**config.mk**
```make
export PLATFORM = ihp-sg13g2
export DESIGN_NAME = conv2d_stream_engine
export DESIGN_NICKNAME = d
export VERILOG_FILES = /design/src/rtl/conv_pkg.sv /design/src/rtl/conv_mac.sv /design/src/rtl/conv2d_stream_engine.sv
export SDC_FILE = /design/constraint.sdc
export NUM_CORES = 1
export LEC_CHECK = 0
export BUFFER_PORTS_ARGS = -buffer_cell sg13g2_buf_1
export CORE_UTILIZATION = 68
export CTS_CLUSTER_DIAMETER = 120
export CTS_CLUSTER_SIZE = 5
export DETAILED_ROUTE_END_ITERATION = 6
export PLACE_DENSITY = 0.93
export REMOVE_ABC_BUFFERS = 1
export SLEW_MARGIN = 20
export SYNTH_ARGS = -nofsm -noshare
export SYNTH_HDL_FRONTEND = slang
export SYNTH_SLANG_ARGS = --single-unit
```
**constraint.sdc**
```tcl
create_clock -name clk -period 11.3 [get_ports clk]
set_input_delay 0.565 -clock clk [delete_from_list [all_inputs] [get_ports clk]]
set_output_delay 0.565 -clock clk [all_outputs]
set_load 0.1 [all_outputs]
```
**src/rtl/conv_pkg.sv**
```systemverilog
// Shared types and elaboration-time helpers for the streaming 2D convolution engine.
package conv_pkg;

    typedef enum logic [1:0] {
        LOAD = 2'd0,
        MAC  = 2'd1,
        EMIT = 2'd2
    } state_t;

    // Width of an index over n entries, never narrower than one bit.
    function automatic int cnt_width(input int n);
        return (n <= 2) ? 1 : $clog2(n);
    endfunction

    function automatic int acc_width(input int pix_w, input int coef_w, input int taps);
        return pix_w + coef_w + $clog2(taps);
    endfunction

    function automatic int out_count(input int img_w, input int img_h, input int k);
        return (img_h - k + 1) * (img_w - k + 1);
    endfunction

endpackage

```
**src/rtl/conv_mac.sv**
```systemverilog
// Registered multiply-accumulate: pixel (always unsigned) times coefficient,
// unsigned or two's complement, summed into an ACC_W-bit register.
module conv_mac #(
    parameter int PIX_W       = 8,
    parameter int COEF_W      = 8,
    parameter int ACC_W       = 20,
    parameter int SIGNED_COEF = 0
) (
    input  logic              clk,
    input  logic              rst_n,
    input  logic              i_clr,
    input  logic              i_en,
    input  logic [PIX_W-1:0]  i_pix,
    input  logic [COEF_W-1:0] i_coef,
    output logic [ACC_W-1:0]  o_acc
);

    localparam int PW = PIX_W + COEF_W;

    logic [ACC_W-1:0] w_prod;
    logic [ACC_W-1:0] r_acc;

    generate
        if (SIGNED_COEF != 0) begin : g_signed
            // The pixel gains a zero sign bit so it stays positive in the signed product.
            logic signed [PIX_W:0]    w_pix_s;
            logic signed [COEF_W-1:0] w_coef_s;
            logic signed [PW:0]       w_prod_s;
            assign w_pix_s  = {1'b0, i_pix};
            assign w_coef_s = i_coef;
            assign w_prod_s = (PW + 1)'(w_pix_s) * (PW + 1)'(w_coef_s);
            assign w_prod   = ACC_W'(w_prod_s);
        end else begin : g_unsigned
            logic [PW-1:0] w_prod_u;
            assign w_prod_u = PW'(i_pix) * PW'(i_coef);
            assign w_prod   = ACC_W'(w_prod_u);
        end
    endgenerate

    // NOTE: state registers use non-blocking assignments so every flop samples
    // pre-edge values regardless of the order blocks are evaluated in.
    always_ff @(posedge clk or negedge rst_n) begin
        if (!rst_n) begin
            r_acc <= '0;
        end else if (i_clr) begin
            r_acc <= '0;
        end else if (i_en) begin
            r_acc <= r_acc + w_prod;
        end
    end

    assign o_acc = r_acc;

endmodule

```
**src/rtl/conv2d_stream_engine.sv**
```systemverilog
// Buffers one raster-order frame, then walks every valid-mode KxK window with a
// single MAC, presenting each result on a valid/ready stream.
module conv2d_stream_engine
    import conv_pkg::*;
#(
    parameter int IMG_W       = 5,
    parameter int IMG_H       = 5,
    parameter int K           = 3,
    parameter int PIX_W       = 8,
    parameter int COEF_W      = 8,
    parameter int SIGNED_COEF = 0,
    localparam int ACC_W      = acc_width(PIX_W, COEF_W, K * K),
    localparam int CA_W       = cnt_width(K * K)
) (
    input  logic              clk,
    input  logic              rst_n,
    input  logic              coef_we,
    input  logic [CA_W-1:0]   coef_addr,
    input  logic [COEF_W-1:0] coef_wdata,
    input  logic              pix_valid,
    output logic              pix_ready,
    input  logic [PIX_W-1:0]  pix_data,
    output logic              out_valid,
    input  logic              out_ready,
    output logic [ACC_W-1:0]  out_data,
    output logic              out_last,
    output logic              busy
);

    localparam int KK        = K * K;
    localparam int NPIX      = IMG_W * IMG_H;
    localparam int PIX_IDX_W = cnt_width(NPIX);
    localparam int TAP_W     = cnt_width(KK + 1);
    localparam int OY_W      = cnt_width(IMG_H);
    localparam int OX_W      = cnt_width(IMG_W);
    localparam int M_W       = cnt_width(K + 1);
    localparam int N_W       = cnt_width(K);

    state_t                 r_state;
    logic [PIX_IDX_W-1:0]   r_pix_cnt;
    logic [OY_W-1:0]        r_oy;
    logic [OX_W-1:0]        r_ox;
    logic [M_W-1:0]         r_m;
    logic [N_W-1:0]         r_n;
    logic [TAP_W-1:0]       r_tap;
    logic                   r_pix_ready;
    logic                   r_busy;
    logic                   r_out_valid;
    logic                   r_out_last;
    logic [ACC_W-1:0]       r_out_data;
    logic [COEF_W-1:0]      r_coef [KK];
    logic [PIX_W-1:0]       r_buf  [NPIX];

    logic [PIX_IDX_W-1:0]   w_buf_idx;
    logic                   w_mac_clr;
    logic                   w_mac_en;
    logic                   w_pix_xfer;
    logic [ACC_W-1:0]       w_acc;

    assign w_pix_xfer = pix_valid && r_pix_ready;
    assign w_buf_idx  = PIX_IDX_W'((32'(r_oy) + 32'(r_m)) * 32'(IMG_W) + 32'(r_ox) + 32'(r_n));
    // The accumulator sits at zero outside MAC, so every window starts clean.
    assign w_mac_clr  = (r_state != MAC);
    assign w_mac_en   = (r_state == MAC) && (r_tap != TAP_W'(KK));

    conv_mac #(
        .PIX_W       (PIX_W),
        .COEF_W      (COEF_W),
        .ACC_W       (ACC_W),
        .SIGNED_COEF (SIGNED_COEF)
    ) u_mac (
        .clk    (clk),
        .rst_n  (rst_n),
        .i_clr  (w_mac_clr),
        .i_en   (w_mac_en),
        .i_pix  (r_buf[w_buf_idx]),
        .i_coef (r_coef[r_tap[CA_W-1:0]]),
        .o_acc  (w_acc)
    );

    // NOTE: the frame buffer has no reset; every entry is rewritten by the
    // incoming frame before the MAC phase can read it.
    always_ff @(posedge clk) begin
        if (w_pix_xfer) begin
            r_buf[r_pix_cnt] <= pix_data;
        end
    end

    always_ff @(posedge clk or negedge rst_n) begin
        if (!rst_n) begin
            for (int i = 0; i < KK; i++) begin
                r_coef[i] <= '0;
            end
        end else if (r_state == LOAD && coef_we && ({1'b0, coef_addr} < (CA_W + 1)'(KK))) begin
            r_coef[coef_addr] <= coef_wdata;
        end
    end

    always_ff @(posedge clk or negedge rst_n) begin
        if (!rst_n) begin
            r_state     <= LOAD;
            r_pix_cnt   <= '0;
            r_oy        <= '0;
            r_ox        <= '0;
            r_m         <= '0;
            r_n         <= '0;
            r_tap       <= '0;
            r_pix_ready <= 1'b1;
            r_busy      <= 1'b0;
            r_out_valid <= 1'b0;
            r_out_last  <= 1'b0;
            r_out_data  <= '0;
        end else begin
            case (r_state)
                LOAD: begin
                    if (w_pix_xfer) begin
                        if (r_pix_cnt == PIX_IDX_W'(NPIX - 1)) begin
                            r_pix_cnt   <= '0;
                            r_oy        <= '0;
                            r_ox        <= '0;
                            r_m         <= '0;
                            r_n         <= '0;
                            r_tap       <= '0;
                            r_pix_ready <= 1'b0;
                            r_busy      <= 1'b1;
                            r_state     <= MAC;
                        end else begin
                            r_pix_cnt <= r_pix_cnt + 1'b1;
                        end
                    end
                end
                MAC: begin
                    // One extra cycle at tap==K*K lets the last product land in the accumulator.
                    if (r_tap == TAP_W'(KK)) begin
                        r_out_data  <= w_acc;
                        r_out_valid <= 1'b1;
                        r_out_last  <= (r_oy == OY_W'(IMG_H - K)) && (r_ox == OX_W'(IMG_W - K));
                        r_state     <= EMIT;
                    end else begin
                        r_tap <= r_tap + 1'b1;
                        if (r_n == N_W'(K - 1)) begin
                            r_n <= '0;
                            r_m <= r_m + 1'b1;
                        end else begin
                            r_n <= r_n + 1'b1;
                        end
                    end
                end
                EMIT: begin
                    if (out_ready) begin
                        r_out_valid <= 1'b0;
                        r_out_last  <= 1'b0;
                        if (r_out_last) begin
                            r_pix_ready <= 1'b1;
                            r_busy      <= 1'b0;
                            r_state     <= LOAD;
                        end else begin
                            if (r_ox == OX_W'(IMG_W - K)) begin
                                r_ox <= '0;
                                r_oy <= r_oy + 1'b1;
                            end else begin
                                r_ox <= r_ox + 1'b1;
                            end
                            r_tap   <= '0;
                            r_m     <= '0;
                            r_n     <= '0;
                            r_state <= MAC;
                        end
                    end
                end
                default: r_state <= LOAD;
            endcase
        end
    end

    assign pix_ready = r_pix_ready;
    assign busy      = r_busy;
    assign out_valid = r_out_valid;
    assign out_last  = r_out_last;
    assign out_data  = r_out_data;

endmodule

```
==> results of run 1 <==
[sequential cells by signal, indices dropped and copies added (netlist names)]
name / count
out_data: 20
out_last: 1
r_n: 2
r_pix_cnt: 5
pix_ready: 1
r_state: 2
r_ox: 3
r_coef: 72
r_tap: 4
out_valid: 1
r_m: 2
busy: 1
r_oy: 3
u_mac.o_acc: 20
r_buf: 200
[worst min-delay path: stages (launching register included)]
cell      delay [ns]
dfrbpq_1        0.17
nand2_1         0.03
o21ai_1         0.04
[cells in the mapped netlist (35+ instances only)]
master    instances  area [um2]
o21ai_1         118        1070
inv_1            44         240
or2_1            43         390
a21oi_1          75         680
xnor2_1         107        1550
a22oi_1          35         380
mux2_1          362        6570
buf_1           174        1260
and2_1           41         372
dfrbpq_1        337       16500
nor2_1          150        1090
nor3_1           51         463
mux4_1           47        1790
nand3_1          69         626
nand2b_1         44         399
nand2_1         102         740
buf_2            41         372
[layout make-up]
cell class	instances	area (um2)	share of cell area (%)
flip-flops and latches	337	16500	38.6
inverters	45	247	0.576
repair buffers	181	1310	3.07
multi-input cells	1464	18900	44.1
clock buffers	98	4400	10.3
tie cells	200	1450	3.39
[placed cells by master (no fill, tap or decap), drive strengths merged, types with 33 or more instances in the layout]
master,n
a22oi,35
and2,41
nand2,103
buf,279
nand2b,45
o21ai,118
mux4,47
nor3,53
tiehi,200
a21oi,77
a21o,33
xnor2,107
nor2,154
mux2,362
or2,43
dfrbpq,337
nand3,69
inv,45
[worst min-delay path by stage]
| stage | start | end | slack, ns | cells past startpoint |
|---|---|---|---|---|
| 2_1_floorplan | r_buf[20][6] | r_buf[20][6] | 0.29 | 2 |
| 3_3_place_gp | out_data[18] | out_data[18] | 0.27 | 2 |
| 3_5_place_dp | out_data[0] | out_data[0] | 0.28 | 2 |
| 4_1_cts | out_data[0] | out_data[0] | 0.28 | 2 |
| 5_1_grt | out_data[0] | out_data[0] | 0.31 | 2 |
| 6_report | out_data[0] | out_data[0] | 0.28 | 2 |
[logic make-up after synthesis]
group	after synthesis
buf+inv	301
other cells	1
compound gates	288
flops	337
simple gates	630
mux	409
xor+xnor	137
[layer usage]
metal   GRT usage, %  share of wire, %  vias to the layer above
Metal5             0              0.62                        -
Metal4          4.35                14                      103
Metal3          22.1                38                     1680
Metal2          40.2                47                     8569
Metal1             -                 -                     7857
[metrics by stage]
step	hold WS, ns	std cells
after floorplan	0.289	2046
after global placement	0.271	2227
after detailed placement	0.279	2227
after CTS	0.285	2325
after global routing	0.309	2325
final	0.282	2325
[power groups by stage]
stage	Clock, uW	Combinational [uW]	Sequential [uW]
floorplan	0	2830	2370
global placement	0	3090	2380
detailed placement	0	3260	2400
CTS	1730	3390	2420
global route	1780	3700	2450
finish	1740	3490	2430
==> metrics, run 1 <==
H-tree Lvls=4; Post-synth top flop=dfrbpq_1; 1st-iter DRT viols=1843; Rel. slew slack=54.0%; Final Max Slew Viols=0; XOR/XNOR Fraction of Synth Area=5.23%; Register-to-Register Path Depth=28; maximum vdd ir drop=0.00691 V; reg-to-reg slack, setup=4.85 ns; Slew @ Worst Pin=1.15 ns; Routed WL=91500 um; ratio of cells with drive above 1 in the final layout=4.82%; initial core utilization=68.8%; Metal3 WL=35100 um; Die Ht=271 um; Root Buffer Master=buf_8; Setup crit end=u_mac.o_acc[19]; crit path launch type=register; worst skew pair latency=0.40 ns; Clock Sinks=337; f_max=155 MHz; Nets=2339; n_taps=0; Int Pwr=5010 uW; number of port buffers=48; Finished Core Util=77.5%; CP required=11.57 ns; RSZ-0062 raised after global routing=no; Area growth syn-to-layout=12.7%; WP data arrival=6.72 ns; Yosys warning total=1; Final Cell Area=42800 um2; final-report hold violation count=0; Cell Rows=62; Max Cap Violations=0; fill count=1780; clock-pin slew on the worst setup and hold paths=0.02 ns; CP top delay family=simple AND/OR/NAND/NOR gates; GRT Util Overall=16.1%; source of the worst register-to-register timing path=r_ox[0]; Final Skew=0.00887 ns; Most common cell on crit path=xnor2_1; Synth cell types=41; failing checks=fanout limit; syn_area_per_cell=18.1 um2; Cell Pwr Density=179 nW/um2; WP depth=28; DR DRC count=0; mux share of post-synthesis cell area=22.0%; die width=271 um; Post-Synthesis Cells=2103; clock network power share=22.7%; DR vias/cell=7.83; CP Capture Type=register; Mapped Area=38000 um2; gp weighted congestion=0.500; switching share of power=34.7%; post-synthesis simple-gate area fraction=14.7%; minimum clock period=6.45 ns; register area share after synthesis=43.5%; min-delay worst type=reg2reg; CP Class=reg2reg; core area=55200 um2; total grt overflow=0; Comb power frac=45.6%; Pre-Repair DR Iteration Count=5; TNS Setup=0 ns; final setup fails=0; Routed Metal4 length=13000 um; Seq cells post-synth=337; vias in the first global route=17500; wl on Metal2=42900 um; DR WL/cell=39.4 um; # IOs=49; crit-path max cell delay=0.55 ns; DP HPWL=56400 um; total power=7670 uW; slowest CP cell=xnor2_1; Die Area=73600 um2; Antenna diodes=0; crit path from=r_ox[0]; hold_buf cts=0; DP Worst Slack=5.45 ns; max-fanout violation count=1; first-pass GRT wire length=137000 um; R2R Path End=u_mac.o_acc[19]; DR vias=18200; final period utilization=57.0%; post-cts sizing count=0; largest family of logic cells by synthesized area=multiplexers; Routed Antenna Nets=0; fin worst setup slack=4.85 ns; Placed Area=38400 um2; sequential share of power=31.7%; Sw Pwr=2660 uW; cts bufs inserted=85; crit path max fanout=8; TritonCTS clock tree=done; largest net degree at the start of global routing=17; clk buf depth=3; critical path buffer and inverter count=4; Leak=1.18 uW; post-CTS setup buffers=0; complex-gate fraction of the synthesized area=7.74%; status=finished, violations left; initial antenna violation count=0
(Power assumes the default switching activity.)
==> run 2: changes to the inputs <==
- CORE_UTILIZATION: 68 -> 57
- PLACE_DENSITY: 0.93 -> 0.83
- clock period: 11.3 -> 5.22 ns (I/O delays scaled with it)
==> run 2 against run 1 <==
Net effect: utilization shrank 11 points; clock-buffer cell count unchanged; flip-flop and latch count did not move; clock skew hardly changed; via count shrank 7.8%; cell count increased by 3.6%; the run still ends with fanout limit unresolved.
==> metrics, run 2 (same netlist as run 1, synthesis figures left out) <==
status=finished, violations left; failing checks=fanout limit; DR vias/cell=6.97; worst hold start=out_ready; max reg flops=200; clk buf depth=3; most common cell after layout, fill and taps aside=mux2_1; DR vias=16800; final-report hold violation count=0; total grt overflow=0; DR WL/cell=31.9 um; Cell Rows=67; R2R Path End=u_mac.o_acc[18]; largest net degree at the start of global routing=17; Antenna diodes=0; DP HPWL=54100 um; vias in the first global route=16100; min-delay worst type=in2reg; crit-path max cell delay=0.32 ns; gp weighted congestion=0.530; Worst Hold Depth=2; Nets=2422; registers with the most flip-flops=r_buf x200, r_coef x72; Final Skew=0.00844 ns; commonest cells after routing, fill and taps aside=362 x mux2_1, 337 x dfrbpq_1, 230 x buf_1, 200 x tiehi, 149 x nor2_1; minimum clock period=4.93 ns; Register-to-Register Path Depth=29; Area growth syn-to-layout=14.9%; final setup fails=0; ratio of cells with drive above 1 in the final layout=6.31%; die width=293 um; # IOs=49; TritonCTS clock tree=done; slowest CP cell=nor3_1; WP data arrival=5.21 ns; fill count=2819; cts bufs inserted=85; Most common cell on crit path=buf_1; max-fanout violation count=1; Slew @ Worst Pin=1.02 ns; Root Buffer Master=buf_8; Pre-Repair DR Iteration Count=5; CP Capture Type=register; Die Area=85900 um2; GRT Util Overall=11.4%; source of the worst register-to-register timing path=r_m[0]; crit path launch type=register; 1st-iter DRT viols=1187; DP Cell Count=2263; Clock Sinks=337; first-pass GRT wire length=116000 um; H-tree Lvls=4; core area=65300 um2; f_max=203 MHz; final period utilization=94.5%; Routed Antenna Nets=0; Rel. slew slack=59.2%; CP required=5.50 ns; DR DRC count=0; Die Ht=293 um; worst skew pair latency=0.40 ns; number of port buffers=48; Routed WL=76800 um; clock-pin slew on the worst setup and hold paths=0.02 ns; reg-to-reg slack, setup=0.29 ns; Max Cap Violations=0; crit path max fanout=7; initial core utilization=58.2%; initial antenna violation count=0; Worst Hold End=r_state[1]; n_taps=0; Final Max Slew Viols=0; CP Class=reg2reg; Layout Cells excl Fill=2408; Largest Register=r_buf
==> run 2: changes by cell type in the layout (fill, tap and decap cells not counted), moves of 2 or more <==
cell / delta
buf_1: +49
buf_2: +21
buf_8: +9
buf_4: +4
nor3_1: -2
nor3_2: +2
==> run 2: routing by layer <==
layer / vias to the layer above / wire length, um / track usage (%)
Metal5: - / 64 / 0
Metal1: 8032 / - / -
Metal3: 824 / 30700 / 16.4
Metal4: 10 / 5880 / 1.06
Metal2: 7926 / 40100 / 29.4
==> run 2: area by class of cell <==
cell class              count  area, um2  share of cell area (%)
clock buffers              98       4400                    10.1
tie cells                 200       1450                    3.32
inverters                  45        247                   0.565
multi-input cells        1464      18900                    43.3
flip-flops and latches    337      16500                    37.8
repair buffers            264       2130                    4.88
==> run 2: how the worst max path moves through the flow <==
stage,slack [ns],start,to,cells past startpoint
final,0.29,r_m[0],u_mac.o_acc[18],29
after global routing,-0.005,r_m[0],u_mac.o_acc[18],32
after CTS,0.03,r_oy[1],u_mac.o_acc[19],26
after detailed placement,0.01,r_oy[0],u_mac.o_acc[19],27
after global placement,0.12,r_oy[0],u_mac.o_acc[19],27
after floorplan,-2.00,r_m[0],u_mac.o_acc[19],21
==> run 2: what timing repair did <==
action / CTS / global route
setup buffers: 1 / 46
resized for setup: 0 / 12
endpoints found under the setup margin: 1 / 10
pin swaps: 1 / 30
hold buffers: 0 / 0
==> run 2: metrics by stage <==
step                      setup WS, ns  util (%)  instance area (um2)  hold slack (ns)   TNS, ns
after floorplan                  -2.00         -                37100            0.289    -26.10
after global placement           0.118      59.4                38800            0.270         0
after detailed placement        0.0106      59.4                38800            0.276         0
after CTS                       0.0301      66.1                43200           0.0279         0
after global routing          -0.00474      66.9                43700           0.0304  -0.00762
final                            0.286      66.9                43700           0.0687         0
==> run 2: critical path: cells and delay by family (launching register included) <==
family | cells | cell delay (ns)
flip-flops | 1 | 0.22
XOR/XNOR | 4 | 0.73
AO/OA/AOI/OAI | 6 | 1.04
AND/OR/NAND/NOR | 13 | 1.96
buffers and inverters | 6 | 0.85
Power of run 2 is left out: the tool's default activity adds up to more than one toggle a clock period on the data nets, which glitch-free logic cannot reach.
==> run 3: changes to the inputs <==
- CORE_UTILIZATION: 57 -> 68
- PLACE_DENSITY: 0.83 -> 0.93
- clock period: 5.22 -> 5.85 ns (I/O delays scaled with it)
==> run 3 against run 2 <==
Net effect: first-iteration DRC count increased by 100%; clock skew grew 0.015 ns; flip-flop and latch count did not move; register-to-register slack worse by 0.26 ns; critical path depth is the same; hold slack gained 0.021 ns; the run still ends with fanout limit unresolved; routed wire length rose by 29%; sequential share of layout area is 0.40 points higher; cell count decreased by 1.7%; worst setup slack worse by 0.26 ns; via count grew 14%; utilization grew 11 points.
==> metrics, run 3 (same netlist as run 1, synthesis figures left out) <==
status=finished, violations left; failing checks=fanout limit; total power=15200 uW; Slew @ Worst Pin=1.09 ns; slowest CP cell=a21oi_1; Rel. slew slack=56.6%; maximum vdd ir drop=0.00481 V; WP data arrival=6.10 ns; Clock Sinks=337; Cell Rows=62; 1st-iter DRT viols=2419; registers with the most flip-flops=r_buf x200, r_coef x72; f_max=172 MHz; CP required=6.12 ns; final-report hold violation count=0; Die Ht=271 um; final setup fails=0; commonest cells after routing, fill and taps aside=362 x mux2_1, 337 x dfrbpq_1, 211 x buf_1, 200 x tiehi, 150 x nor2_1; Leak=1.17 uW; first-pass GRT wire length=135000 um; minimum clock period=5.83 ns; clock network power share=22.2%; initial antenna violation count=0; Int Pwr=9810 uW; Root Buffer Master=buf_8; DR vias=19200; worst skew pair latency=0.42 ns; Max Cap Violations=0; crit path launch type=register; Most common cell on crit path=nand4_1; vias in the first global route=17600; crit-path max cell delay=0.35 ns; final period utilization=99.6%; Largest Register=r_buf; total grt overflow=0; Final Max Slew Viols=0; max-fanout violation count=1; reg-to-reg slack, setup=0.02 ns; TNS Setup=0 ns; CP Class=reg2reg; Routed Antenna Nets=0; Cell Pwr Density=352 nW/um2; GRT Util Overall=15.7%; crit path max fanout=8; n_taps=0; Worst Hold Depth=2; Worst Hold End=r_coef[33]; DR WL/cell=41.8 um; Sw Pwr=5400 uW; ratio of cells with drive above 1 in the final layout=5.41%; source of the worst register-to-register timing path=r_m[0]; min-delay worst type=in2reg; H-tree Lvls=4; # IOs=49; DR DRC count=0; TritonCTS clock tree=done; core area=55200 um2; Final Skew=0.0231 ns; Comb power frac=46.8%; number of port buffers=48; clk buf depth=3; Antenna diodes=0; worst hold start=coef_wdata[1]; largest net degree at the start of global routing=17; most common cell after layout, fill and taps aside=mux2_1; die width=271 um; max reg flops=200; Layout Cells excl Fill=2368; switching share of power=35.5%; Register-to-Register Path Depth=29; sequential share of power=30.9%; Area growth syn-to-layout=13.7%; DP Cell Count=2241; gp weighted congestion=0.518; initial core utilization=68.8%; Die Area=73600 um2; Pre-Repair DR Iteration Count=5; CP Capture Type=register; DP HPWL=55300 um; Routed WL=98900 um; Nets=2382; cts bufs inserted=85; R2R Path End=u_mac.o_acc[19]; clock-pin slew on the worst setup and hold paths=0.02 ns; DR vias/cell=8.11
run 3: changes by cell type in the layout (fill, tap and decap cells not counted), moves of 3 or more:
cell / previous run / this run
buf_2: 21 / 10
buf_8: 11 / 4
buf_1: 230 / 211
buf_4: 4 / 1
run 3: power groups by stage:
stage | clock network, uW | logic (uW) | registers [uW]
after global routing | 3450 | 7470 | 4750
after global placement | 0 | 6050 | 4580
after detailed placement | 0 | 6310 | 4630
after floorplan | 0 | 5480 | 4580
after CTS | 3340 | 6600 | 4660
final | 3380 | 7130 | 4710
run 3: through the flow:
stage	area, um2	worst slack (ns)	utilization (%)	hold WS, ns
after detailed placement	38500	0.368	69.8	0.275
after floorplan	37100	-1.37	-	0.289
after global routing	43200	-0.141	78.2	0.0569
after global placement	38500	0.647	69.8	0.269
final	43200	0.0241	78.2	0.0897
after CTS	42900	0.141	77.7	0.0538
run 3: cell type report:
| class | count | area, um2 |
|---|---|---|
| clock buffers | 98 | 4400 |
| fillers | 1737 | 12000 |
| inverters | 45 | 247 |
| multi-input cells | 1464 | 18900 |
| flip-flops and latches | 337 | 16500 |
| tie cells | 200 | 1450 |
| repair buffers | 224 | 1680 |
run 3: worst max-delay path, delay by kind of cell, from the launching register on:
kind | cells | cell delay [ns]
compound gates | 7 | 1.48
xor+xnor | 2 | 0.41
buf+inv | 5 | 1.01
flops | 1 | 0.26
mux | 2 | 0.37
simple gates | 13 | 2.15
run 3: repair_timing:
action                                 in CTS  in global routing
endpoints found under the hold margin       0                  0
resized for setup                           0                  3
setup endpoints to repair                   0                  7
setup buffers                               0                 29
hold buffers                                0                  0
run 3: worst max path at each step:
stage                       to  slack, ns  depth (start not counted)  startpoint
4_1_cts        u_mac.o_acc[19]       0.14                         27      r_m[0]
3_3_place_gp   u_mac.o_acc[19]       0.65                         26      r_m[0]
2_1_floorplan  u_mac.o_acc[19]      -1.37                         21      r_m[0]
3_5_place_dp   u_mac.o_acc[19]       0.37                         26      r_m[0]
5_1_grt        u_mac.o_acc[19]      -0.14                         29      r_m[0]
6_report       u_mac.o_acc[19]       0.02                         29      r_m[0]
run 3: per-layer routing:
layer / up-vias / routed length (um) / global-route usage [%]
Metal3: 2031 / 37400 / 21.8
Metal4: 280 / 16200 / 3.07
Metal1: 7941 / - / -
Metal2: 8954 / 43700 / 39.5
Metal5: - / 1580 / 0.391
